<file path="src/rtl/keypad_scan_debounce.sv">
// keypad_scan_debounce
// Scans a 4x4 active-low matrix keypad one column at a time, assembles a full
// 16-bit frame of pressed keys, and accepts a frame only after it has been seen
// identically for DEBOUNCE_SCANS consecutive frames. The accepted result is a
// one-hot key code, or zero for "no key" as well as for multi-press/ghosting.
module keypad_scan_debounce #(
  parameter int SCAN_DIV       = 50000,
  parameter int DEBOUNCE_SCANS = 4
) (
  input  logic        clk,
  input  logic        rst_n,
  input  logic [3:0]  row,
  output logic [3:0]  col,
  output logic [15:0] onehot,
  output logic        key_valid,
  output logic        key_pulse
);

  localparam int DW = $clog2(SCAN_DIV);
  localparam int SW = $clog2(DEBOUNCE_SCANS) + 1;

  localparam logic [DW-1:0] DWELL_LAST = DW'(SCAN_DIV - 1);
  localparam logic [SW-1:0] STABLE_MAX = SW'(DEBOUNCE_SCANS - 1);

  localparam logic [1:0] COL0 = 2'd0;
  localparam logic [1:0] COL1 = 2'd1;
  localparam logic [1:0] COL2 = 2'd2;
  localparam logic [1:0] COL3 = 2'd3;

  logic [1:0]    state;
  logic [1:0]    state_next;
  logic [DW-1:0] dwell_cnt;
  logic [15:0]   frame;
  logic [15:0]   prev_frame;
  logic [15:0]   frame_next;
  logic [15:0]   col_mask;
  logic [15:0]   col_bits;
  logic [SW-1:0] stable_cnt;
  logic [SW-1:0] stable_next;
  logic [15:0]   key_next;
  logic          last_dwell;
  logic          frame_done;
  logic          single_key;
  logic          accept;

  // The column currently being driven low follows the scan state directly.
  assign col = ~(4'b0001 << state);

  assign last_dwell = (dwell_cnt == DWELL_LAST);
  assign frame_done = last_dwell && (state == COL3);

  // Row readings for the driven column land on bits r*4+c of the frame.
  assign col_mask = 16'h1111 << state;
  assign col_bits = {3'b000, ~row[3], 3'b000, ~row[2],
                     3'b000, ~row[1], 3'b000, ~row[0]} << state;

  // Next scan state: walk the four columns in order and wrap.
  always_comb begin
    state_next = state;
    case (state)
      COL0:    state_next = COL1;
      COL1:    state_next = COL2;
      COL2:    state_next = COL3;
      COL3:    state_next = COL0;
      default: state_next = COL0;
    endcase
  end

  // Frame with the current column's sample merged in, plus debounce decision.
  always_comb begin
    frame_next  = frame;
    stable_next = '0;
    if (last_dwell) begin
      frame_next = (frame & ~col_mask) | (col_bits & col_mask);
    end
    if (frame_next == prev_frame) begin
      stable_next = (stable_cnt == STABLE_MAX) ? stable_cnt : stable_cnt + SW'(1);
    end
    single_key = (frame_next != 16'h0000) &&
                 ((frame_next & (frame_next - 16'd1)) == 16'h0000);
    key_next   = single_key ? frame_next : 16'h0000;
    accept     = frame_done && (stable_next == STABLE_MAX);
  end

  // Dwell counter and column state; rows settle for the whole dwell.
  always_ff @(posedge clk) begin
    if (!rst_n) begin
      state     <= COL0;
      dwell_cnt <= '0;
    end else if (last_dwell) begin
      state     <= state_next;
      dwell_cnt <= '0;
    end else begin
      dwell_cnt <= dwell_cnt + DW'(1);
    end
  end

  // Frame assembly and frame-to-frame stability tracking.
  always_ff @(posedge clk) begin
    if (!rst_n) begin
      frame      <= '0;
      prev_frame <= '0;
      stable_cnt <= '0;
    end else begin
      frame <= frame_next;
      if (frame_done) begin
        prev_frame <= frame_next;
        stable_cnt <= stable_next;
      end
    end
  end

  // Output register: updates only on accept, so bounce can never glitch it.
  always_ff @(posedge clk) begin
    if (!rst_n) begin
      onehot    <= '0;
      key_valid <= 1'b0;
      key_pulse <= 1'b0;
    end else begin
      key_pulse <= 1'b0;
      if (accept) begin
        onehot    <= key_next;
        key_valid <= (key_next != 16'h0000);
        key_pulse <= (key_next != 16'h0000) && (key_next != onehot);
      end
    end
  end

endmodule

</file>
<file path="config.mk">
export PLATFORM = asap7
export DESIGN_NAME = keypad_scan_debounce
export DESIGN_NICKNAME = d
export VERILOG_FILES = /design/src/rtl/keypad_scan_debounce.sv
export SDC_FILE = /design/constraint.sdc
export NUM_CORES = 1
export LEC_CHECK = 0
export BUFFER_PORTS_ARGS = -buffer_cell BUFx2_ASAP7_75t_R
export CORE_ASPECT_RATIO = 0.7
export CORE_MARGIN = 3
export CORE_UTILIZATION = 55
export CORNER = BC
export CTS_CLUSTER_DIAMETER = 30
export DETAILED_ROUTE_END_ITERATION = 12
export PLACE_DENSITY = 0.84
export SYNTH_ARGS = -nofsm -noshare
export SYNTH_HDL_FRONTEND = slang
export SYNTH_SLANG_ARGS = --single-unit
</file>
<file path="constraint.sdc">
# times in ps, capacitances in fF
create_clock -name clk -period 617 [get_ports clk]
set_input_delay 30.85 -clock clk [delete_from_list [all_inputs] [get_ports clk]]
set_output_delay 30.85 -clock clk [all_outputs]
set_load 5 [all_outputs]
</file>
==> results.md, run 1 <==
- Fin util: 0.601
- Clk pwr share: 0.454
- Layout area overhead: 5.59%
- Post-layout instance area: 65.8 µm²
- Slew margin rel.: 0.402
- Fraction of layout cells with a size suffix above 1: 0.329
- Final #Nets: 509
- CTS sink count: 71
- Hold/Removal Path Class: input pin to flip-flop
- MaxCap Viol Count: 0
- H-tree Lvls: 3
- Number of port buffers: 27
- Setup_tns: 0 ps
- IO Pins: 28
- Worst-path clk slew: 18 ps
- Hold-fix buffers, CTS: 0
- Sequential fraction of the synthesis area: 0.332
- Largest net degree at the start of global routing: 58
- Switching portion of total power: 0.216
- Arrival @ worst endpoint: 546 ps
- Period utilisation layout: 0.820
- Internal: 0.000260 W
- Synth warn: 1
- Unique masters post-synth: 38
- Final wirelength: 1310 µm
- Initial DRC Count: 122
- Critical Path RT: 657 ps
- Post-synth ARST share: 0
- Core Box Area: 110 µm²
- Mapped Area: 62.4 µm²
- Post-DP HPWL: 974 µm
- WL M4: 200 µm
- IR drop worst, VDD: 0.00148 V
- Critical path launch point type: flip-flop
- Mapped Cells: 493
- Most common cell after layout, fill and taps aside: DFFHQNx1
- Vias per cell: 8.05
- Setup Crit Path Kind: flip-flop to flip-flop
- GRT Total Usage: 0.0564
- Actual slew at the worst max-slew pin: 191 ps
- TritonCTS buffer count: 9
- WL per Instance: 2.30 µm
- #FFs+latches synth: 71
- Fin. Hold Viols: 0
- CTS-repair resized insts: 0
- DRC Markers: 0
- # Post-CTS Setup Buffers: 0
- Worst-Skew Late Latency: 48 ps
- Crit path max fanout: 24
- Syn Nets: 499
- Placer Congestion: 0.593
- CP endpoint kind: flip-flop
- Via count: 4605
- Status: completed
- Rows: 32
- M2 wire length: 515 µm
- Die span in y: 14.9 µm
- Root buffer cell: BUFx4
- PD cells: 5040 mW/mm²
- Fmax achieved: 1980 MHz
- Pleak: 45.1 nW
- Fin. max-slew vios: 0
- Vias in the first global route: 4085
- Net Sw Power: 0.0000717 W
- Fin crit period: 506 ps
- Most frequent cells in the layout: 71 x DFFHQNx1, 46 x AND3x1, 42 x INVx1, 42 x NAND2x1, 31 x AND2x2
- CTS Buffer Depth: 2
- Post-route ant nets: 0
- Part of the power in registers: 0.526
- DRT Pass-1 Iters: 4
- Grt ovf: 0
- Ant. Diodes: 0
- Avg Cell Area, Syn: 0.126 µm²
- Placed inst area: 63.7 µm²
- Die width: 18.7 µm
- Fillers: 540
- Die area: 279 µm²
- Clk_skew: 3.06 ps
- Starting density of the core: 0.569
- DR WL M3: 577 µm
- CTS tree: built
- Logic pwr share: 0.019
- Synth Flop Type: DFFHQNx1
- Final setup violation count: 0
- First-pass GRT wire length: 2070 µm
- RSZ-0062 raised after global routing: false
==> cell usage after synthesis (4+ instances only) <==
cell type / instances / area [µm²]
AND5x1: 16 / 1.87
AND3x1: 46 / 4.02
OR2x2: 6 / 0.525
DFFHQNx1: 71 / 20.7
AND4x1: 12 / 1.22
INVx1: 42 / 1.84
XNOR2x2: 22 / 3.53
OA211x2: 21 / 2.45
OR5x1: 4 / 0.467
BUFx2: 20 / 1.46
AO32x1: 4 / 0.467
AO21x1: 25 / 2.19
NOR2x1: 20 / 1.75
AOI211x1: 7 / 1.22
NAND2x1: 42 / 3.67
BUFx3: 4 / 0.350
OR4x1: 11 / 1.12
AOI21x1: 16 / 1.87
OAI21x1: 4 / 0.467
OA21x2: 26 / 2.65
AND2x2: 31 / 2.71
OR3x1: 11 / 0.962
XOR2x2: 5 / 0.802
==> path summary, 6_finish.rpt <==
kind                     to      startpoint  slack [ps]  depth (start not counted)
min          prev_frame[15]          row[3]          18                          3
max               onehot[8]    dwell_cnt[0]         111                         12
min reg2reg  prev_frame[11]  prev_frame[11]          44                          1
max reg2reg       onehot[8]    dwell_cnt[0]         111                         12
==> cell type report <==
type	count	area, µm²	area share
clock inverters	3	0.219	0.00332
inverters	42	1.84	0.0279
clock buffers	13	1.94	0.0295
well taps	64	1.87	0.0283
repair buffers	27	1.97	0.0299
flip-flops and latches	71	20.7	0.314
multi-input cells	352	37.3	0.567
==> stage by stage <==
stage / setup WS (ps) / power (W) / hold slack, ps / std cells
2_1_floorplan: 178 / 0.000187 / 41.5 / 493
3_3_place_gp: 124 / 0.000187 / 42.8 / 556
3_5_place_dp: 115 / 0.000188 / 42.9 / 556
4_1_cts: 118 / 0.000331 / 16.3 / 572
5_1_grt: 103 / 0.000337 / 16.6 / 572
6_report: 111 / 0.000332 / 17.7 / 572
==> power groups by stage <==
stage	logic (W)	registers, W	clock network [W]
finish	0.00000637	0.000175	0.000151
global route	0.00000662	0.000174	0.000155
CTS	0.00000636	0.000175	0.000150
detailed placement	0.00000633	0.000181	0
global placement	0.00000626	0.000181	0
floorplan	0.00000583	0.000181	0
==> worst max-delay path, stage by stage, from the launching register on <==
cell and delay [ps]:
DFFHQNx1 55, OR4x2 44, OR5x1 51, OR4x1 62
AO21x1 34, XNOR2x2 24, AND4x1 22, AND5x1 26
AND5x1 27, AND5x1 34, AND4x2 59, AND4x1 31
OA21x2 16
==> cell families (layout without fill, tap and decap cells) <==
family,after synthesis,count (layout),synth area share
buffers and inverters,70,85,0.0697
adder cells (fa/ha/maj),2,2,0.00421
AO/OA/AOI/OAI,118,118,0.217
flip-flops,71,71,0.332
AND/OR/NAND/NOR,205,205,0.308
XOR/XNOR,27,27,0.0694
==> sequential cells by signal (all words and copies together), names as in the netlist <==
register,count
stable_cnt,3
state,2
dwell_cnt,16
key_valid,1
prev_frame,16
key_pulse,1
frame,16
onehot,16
==> per-layer routing <==
metal / track usage / vias up / share of wire
M5: 0.0104 / 0 / 0.014
M4: 0.0264 / 30 / 0.15
M1: - / 1777 / -
M7: 0 / - / 0
M3: 0.0994 / 326 / 0.44
M6: 0 / 0 / 0
M2: 0.139 / 2472 / 0.39
Note: power is estimated with default switching activity, not from simulation.
==> run 2, diff against run 1 <==
PLACE_DENSITY = 0.87   (was 0.84)
clock period = 455 ps   (was 617 ps; I/O delays follow)
==> run 2 against run 1 <==
Effect of this change: power rose by 33%; final cell count rose by 3.0%; flip-flop and latch count did not move; maximum frequency rose by 15%; clock skew rose by 0.55 ps; highest routed layer is now M6; non-clock buffer count rose by 19; via count rose by 3.0%; largest power group unchanged; critical path depth did not move; routed wire length barely moved; worst setup slack got worse by 96 ps; clock power rose by 29%.
==> results.md, run 2 (synthesis gave the netlist of run 1 again) <==
- Net Sw Power: 0.0000909 W (+27%)
- Worst-path clk slew: 17 ps (about the same)
- Setup Crit Path Kind: flip-flop to flip-flop
- Crit Reg-Reg Endpoint: onehot[8]
- Largest net degree at the start of global routing: 58 (unchanged)
- Hold-fix buffers, CTS: 0 (unchanged)
- Final Hold Slack: 10.1 ps (-7.65 ps)
- Final #Nets: 528 (+3.7%)
- Fin. Hold Viols: 0 (unchanged)
- Slowest Stage Delay on Critical Path: 54 ps (-8 ps)
- WL per Instance: 2.23 µm (-3.0%)
- Actual slew at the worst max-slew pin: 182 ps (-9.48 ps)
- CP max stage cell: AND4x2
- Arrival @ worst endpoint: 481 ps (-64 ps)
- Setup_tns: 0 ps (unchanged)
- R2r setup slk: 15 ps (-96 ps)
- Placer Congestion: 0.596 (+0.51%)
- Crit path max fanout: 21 (-13%)
- Starting density of the core: 0.569 (unchanged)
- Logic pwr share: 0.025 (+0.006)
- RSZ-0062 raised after global routing: false
- IO Pins: 28 (unchanged)
- CTS-repair resized insts: 0 (unchanged)
- Vias per cell: 8.05 (about the same)
- Final setup violation count: 0 (unchanged)
- Fin crit period: 440 ps (-65.7 ps)
- CP cell instances: OR4x2, OR5x1, OR4x1, NAND2x1, OA21x2, XOR2x2, AND5x1, AND5x1, AND5x1, AND4x2, AND4x1, OA21x2
- Ant. Diodes: 0 (unchanged)
- CTS Buffer Depth: 2 (unchanged)
- Fmax achieved: 2270 MHz (+15%)
- Fin. max-slew vios: 0 (unchanged)
- First-pass GRT wire length: 2070 µm (+0.24%)
- Grt ovf: 0 (unchanged)
- Reg area: 20.7 µm² (unchanged)
- Die width: 18.7 µm (unchanged)
- Crit path launch: dwell_cnt[3]
- Status: completed
- Hold/Removal Path Class: input pin to flip-flop
- H-tree Lvls: 3 (unchanged)
- R2R depth: 12 (unchanged)
- Critical Path RT: 496 ps (-161 ps)
- Critical path launch point type: flip-flop
- Reg2reg start: dwell_cnt[3]
- Clk pwr share: 0.442 (-0.012)
- PD cells: 6560 mW/mm² (+30%)
- Vias in the first global route: 4049 (-0.88%)
- Multi-input gate area: 37.3 µm² (unchanged)
- Via count: 4744 (+3.0%)
- Root buffer cell: BUFx4
- Worst setup path end: onehot[8]
- Worst-Skew Late Latency: 49 ps (about the same)
- Most common cell after layout, fill and taps aside: DFFHQNx1
- DRC Markers: 0 (unchanged)
- Final wirelength: 1310 µm (about the same)
- Slew margin rel.: 0.432 (+0.0296)
- TritonCTS buffer count: 9 (unchanged)
- Most Frequent Cell on Critical Path: AND5x1
- Initial DRC Count: 164 (+34%)
- Post-DP HPWL: 984 µm (+1.1%)
- Period utilisation layout: 0.968 (+0.148)
- Layout area overhead: 8.11%
- CTS sink count: 71 (unchanged)
- Pleak: 47.7 nW (+5.7%)
- Rows: 32 (unchanged)
- Part of the power in registers: 0.533 (+0.007)
- Die area: 279 µm² (unchanged)
- Core Box Area: 110 µm² (unchanged)
- Die span in y: 14.9 µm (unchanged)
- IR drop worst, VDD: 0.00216 V (+46%)
- CP endpoint kind: flip-flop
- GRT Total Usage: 0.0562 (-0.000178)
- # Post-CTS Setup Buffers: 0 (unchanged)
- MaxCap Viol Count: 0 (unchanged)
- Clk_skew: 3.61 ps (+0.547 ps)
- Switching portion of total power: 0.206 (-0.0106)
- CTS tree: built
- DRT Pass-1 Iters: 4 (unchanged)
- Post-route ant nets: 0 (unchanged)
- Number of port buffers: 27 (unchanged)
- Fin util: 0.615 (+0.0144)
- Fraction of layout cells with a size suffix above 1: 0.350 (+0.0217)
- Internal: 0.000351 W (+35%)
- Fillers: 532 (-1.5%)
- Most frequent cells in the layout: 71 x DFFHQNx1, 46 x AND3x1, 42 x INVx1, 42 x NAND2x1, 31 x AND2x2
## run 2: cell count changes in the layout (fill, tap and decap cells not counted)
| cell | before | now |
|---|---|---|
| BUFx3 | 0 | 18 |
| BUFx6f | 0 | 1 |
| INVx3 | 3 | 1 |
## run 2: critical path: cells and delay by family, from the launching register on
kind            cells  cell delay (ps)
simple gates        9              310
flops               1               44
compound gates      2               41
xor+xnor            1               28
## run 2: worst min-delay path by stage
stage,start,cells after the start,slack [ps],endpoint
after floorplan,rst_n,2,36,dwell_cnt[15]
after global placement,prev_frame[15],1,43,prev_frame[15]
after detailed placement,prev_frame[15],1,43,prev_frame[15]
after CTS,row[3],3,9,prev_frame[15]
after global routing,row[3],3,9,prev_frame[15]
final,row[3],3,10,prev_frame[15]
## run 2: layout make-up
cell class,instances,area share
well taps,64,0.0277
clock inverters,1,0.00108
inverters,42,0.0272
repair buffers,46,0.0547
flip-flops and latches,71,0.307
clock buffers,13,0.0288
multi-input cells,352,0.553
## run 2: stage by stage
step | cell area [µm²] | cells | setup slack [ps] | power [W]
3_5_place_dp | 65.4 | 575 | 17.4 | 0.000255
3_3_place_gp | 65.4 | 575 | 25.0 | 0.000255
6_report | 67.4 | 589 | 14.6 | 0.000442
5_1_grt | 67.4 | 589 | 6.97 | 0.000449
2_1_floorplan | 62.4 | 493 | 15.6 | 0.000253
4_1_cts | 67.4 | 589 | 20.0 | 0.000443
## run 2: power by group through the flow
stage	clock [W]	sequential [W]	combinational, W
floorplan	0	0.000245	0.00000790
global placement	0	0.000245	0.0000107
detailed placement	0	0.000245	0.0000109
CTS	0.000196	0.000236	0.0000109
global route	0.000202	0.000236	0.0000114
finish	0.000195	0.000236	0.0000109
## run 2: layer usage
layer	GRT usage	wire length, µm	vias up
M7	0	0	-
M2	0.141	512	2492
M1	-	-	1813
M5	0.0135	31	5
M6	0.00196	5	0
M4	0.0217	192	42
M3	0.0967	569	392
==> run 3, diff against run 2 <==
ABC_AREA = 1   (was default)
PLACE_DENSITY = 0.86   (was 0.87)
==> run 3 against run 2 <==
Effect of this change: sequential power hardly changed; sequential share of layout area decreased by 6.1 points; worst setup slack improved by 12 ps; synthesized area up 26%; via count up 14%; combinational power is 19% higher; largest cell class unchanged; design area up 25%; non-clock buffer count is 16 lower.
==> results.md, run 3 <==
- M2 wire length: 667 µm (+30%)
- Final setup violation count: 0 (unchanged)
- Post-synth ARST share: 0 (unchanged)
- CP max stage cell: DFFHQNx1
- Setup_tns: 0 ps (unchanged)
- Actual slew at the worst max-slew pin: 143 ps (-39.0 ps)
- First-pass GRT wire length: 2530 µm (+22%)
- IR drop worst, VDD: 0.00211 V (-2.1%)
- Via count: 5395 (+14%)
- Arrival @ worst endpoint: 467 ps (-14 ps)
- Placed insts: 736 (+28%)
- Sequential fraction of the synthesis area: 0.263 (-0.0687)
- R2r setup slk: 27 ps (+12 ps)
- Root buffer cell: BUFx4
- Ant. Diodes: 0 (unchanged)
- Number of stages on the worst setup path: 19 (+7)
- DRC Markers: 0 (unchanged)
- Worst-Skew Late Latency: 49 ps (about the same)
- MaxCap Viol Count: 0 (unchanged)
- Final #Nets: 682 (+29%)
- Final Worst Setup Slack: 26.8 ps (+12.2 ps)
- DRT Pass-1 Iters: 4 (unchanged)
- WL per Instance: 2.09 µm (-6.3%)
- Initial DRC Count: 71 (-57%)
- Slowest Stage Delay on Critical Path: 61 ps (+7 ps)
- Starting density of the core: 0.567 (-0.00141)
- Crit path max fanout: 20 (-4.8%)
- R2R depth: 19 (+7)
- CP cell instances: NAND2x2, NOR2x2, NAND2x2, NOR2x2, NAND2x1, OAI21x1, NAND2x1, NOR2x1, INVx1, NOR3x1, NOR2x1, INVx2, NAND2x2, NOR2x1, OAI21x1, NOR2x1, NAND2x1, NOR2x1, AOI21x1
- Number of port buffers: 27 (unchanged)
- #FFs+latches synth: 71 (unchanged)
- Final Non-Filler Cells: 752 (+28%)
- Place WS: 34.3 ps (+16.9 ps)
- Die area: 325 µm² (+16%)
- Most Frequent Cell on Critical Path: NOR2x1
- CP endpoint kind: flip-flop
- Top cells by area, synth: DFFHQNx1 26%, NOR2x1 12%, NAND2x1 11%
- Crit path launch: dwell_cnt[4]
- Post-DP HPWL: 1250 µm (+27%)
- CTS sink count: 71 (unchanged)
- Part of the power in registers: 0.450 (-0.083)
- IO Pins: 28 (unchanged)
- Final Power: 0.000524 W (+19%)
- Worst-path clk slew: 18 ps (about the same)
- Post-synth top cells: 105 x NOR2x1, 99 x NAND2x1, 72 x INVx1
- Critical path launch point type: flip-flop
- Clk_skew: 3.18 ps (-0.425 ps)
- Post-route ant nets: 0 (unchanged)
- Vias per cell: 7.17 (-11%)
- Die span in y: 16.0 µm (+7.3%)
- Core Box Area: 139 µm² (+26%)
- Fin. Hold Viols: 0 (unchanged)
- RSZ-0062 raised after global routing: false
- Pleak: 56.6 nW (+19%)
- Fin. max-slew vios: 0 (unchanged)
- CTS tree: built
- Worst setup path end: key_pulse
- Clk pwr share: 0.525 (+0.083)
- Fraction of layout cells with a size suffix above 1: 0.271 (-0.0799)
- Avg Cell Area, Syn: 0.121 µm² (-4.5%)
- Synth warn: 1 (unchanged)
- Mapped Area: 78.6 µm² (+26%)
- Mapped Cells: 651 (+32%)
- WP buf/inv: 2 (+2)
- Net Sw Power: 0.000102 W (+12%)
- DR WL M3: 686 µm (+21%)
- Largest net degree at the start of global routing: 22 (-62%)
- Rows: 36 (+13%)
- Slew margin rel.: 0.554 (+0.122)
- Unique masters post-synth: 37 (-2.6%)
- Grt ovf: 0 (unchanged)
- WL M4: 198 µm (+3.1%)
- Die width: 20.3 µm (+8.3%)
- Syn Nets: 657 (+32%)
- Synth area leader: DFFHQNx1
- Crit Reg-Reg Endpoint: key_pulse
- TritonCTS buffer count: 9 (unchanged)
- Switching portion of total power: 0.195 (-0.0105)
- Final wirelength: 1570 µm (+20%)
- Fin crit period: 428 ps (-12.2 ps)
- # Post-CTS Setup Buffers: 0 (unchanged)
- Post-synth top area share: 0.263 (-0.0687)
- Count leader, synth: NOR2x1
- Most common cell after layout, fill and taps aside: NOR2x1
- CTS Buffer Depth: 2 (unchanged)
- Vias in the first global route: 4997 (+23%)
- Setup Crit Path Kind: flip-flop to flip-flop
- Reg2reg start: dwell_cnt[4]
- Most frequent cells in the layout: 105 x NOR2x1, 99 x NAND2x1, 72 x INVx1
- Internal: 0.000422 W (+20%)
- H-tree Lvls: 3 (unchanged)
- Placer Congestion: 0.571 (-4.1%)
- Critical Path RT: 494 ps (-2 ps)
- Hold/Removal Path Class: input pin to flip-flop
- Logic pwr share: 0.025 (about the same)
- CP top delay family: simple AND/OR/NAND/NOR gates
- Layout area overhead: 7.14%
- Period utilisation layout: 0.941 (-0.0268)
- Status: completed
- GRT Total Usage: 0.0591 (+0.00286)
- Synth Flop Type: DFFHQNx1
- Fmax achieved: 2340 MHz (+2.8%)
- PD cells: 6220 mW/mm² (-5.1%)
run 3: changes by cell type in the layout (fill, tap and decap cells not counted), sizes merged, moves of 15 or more:
cell   change
OAI21     +37
AND3      -29
NOR2     +100
OA211     -19
INV       +42
NAND2     +79
NAND3     +25
XNOR2     -15
run 3: repair_timing:
| action | in CTS | in global routing |
|---|---|---|
| endpoints found under the hold margin | 2 | 0 |
| setup endpoints to repair | 0 | 0 |
| hold buffers | 1 | 0 |
| resized for setup | 0 | 0 |
run 3: layout make-up:
| class | instances | area [µm²] |
|---|---|---|
| Fill cell | 713 | 54.3 |
| Multi-Input combinational cell | 479 | 52.2 |
| Inverter | 85 | 4.01 |
| Clock buffer | 15 | 3.02 |
| Tap cell | 72 | 2.10 |
| Sequential cell | 71 | 20.7 |
| Timing Repair Buffer | 30 | 2.22 |
run 3: metal layers:
layer | vias to the layer above | share of wire | GRT usage
M7 | - | 0 | 0
M6 | 0 | 0 | 0
M5 | 0 | 0.010 | 0.00980
M4 | 19 | 0.13 | 0.0220
M3 | 329 | 0.44 | 0.103
M2 | 2936 | 0.43 | 0.152
M1 | 2111 | - | -
run 3: worst min-delay path, delay by kind of cell:
kind / cells / cell delay, ps
buffers and inverters: 1 / 14
and+or+nand+nor: 3 / 31
run 3: cell families after synthesis:
kind of cell,Yosys count,synth area share
AOI/OAI and AO/OA,129,0.179
xor gates and xnor gates,23,0.0469
and+or+nand+nor,327,0.438
DFF,71,0.263
buffers and inverters,101,0.0729
run 3: metrics by stage:
step / area (µm²) / hold slack, ps / utilization
final: 84.2 / 7.97 / 0.608
after global routing: 84.2 / 6.69 / 0.608
after CTS: 84.2 / 5.93 / 0.608
after detailed placement: 81.1 / 45.5 / 0.586
after global placement: 81.1 / 45.4 / 0.586
after floorplan: 78.6 / 38.1 / -
run 3: power groups by stage:
stage / clock network, W / logic [W] / registers (W)
after global placement: 0 / 0.0000127 / 0.000245
after global routing: 0.000284 / 0.0000136 / 0.000236
after detailed placement: 0 / 0.0000127 / 0.000245
after CTS: 0.000277 / 0.0000130 / 0.000236
final: 0.000275 / 0.0000130 / 0.000236
after floorplan: 0 / 0.0000101 / 0.000245
run 3: worst min-delay path by stage:
stage	from	end	depth (start not counted)
3_3_place_gp	key_valid	key_valid	3
3_5_place_dp	key_valid	key_valid	3
5_1_grt	row[3]	frame[12]	4
2_1_floorplan	row[3]	frame[12]	3
4_1_cts	row[3]	frame[12]	4
6_report	row[3]	frame[12]	4
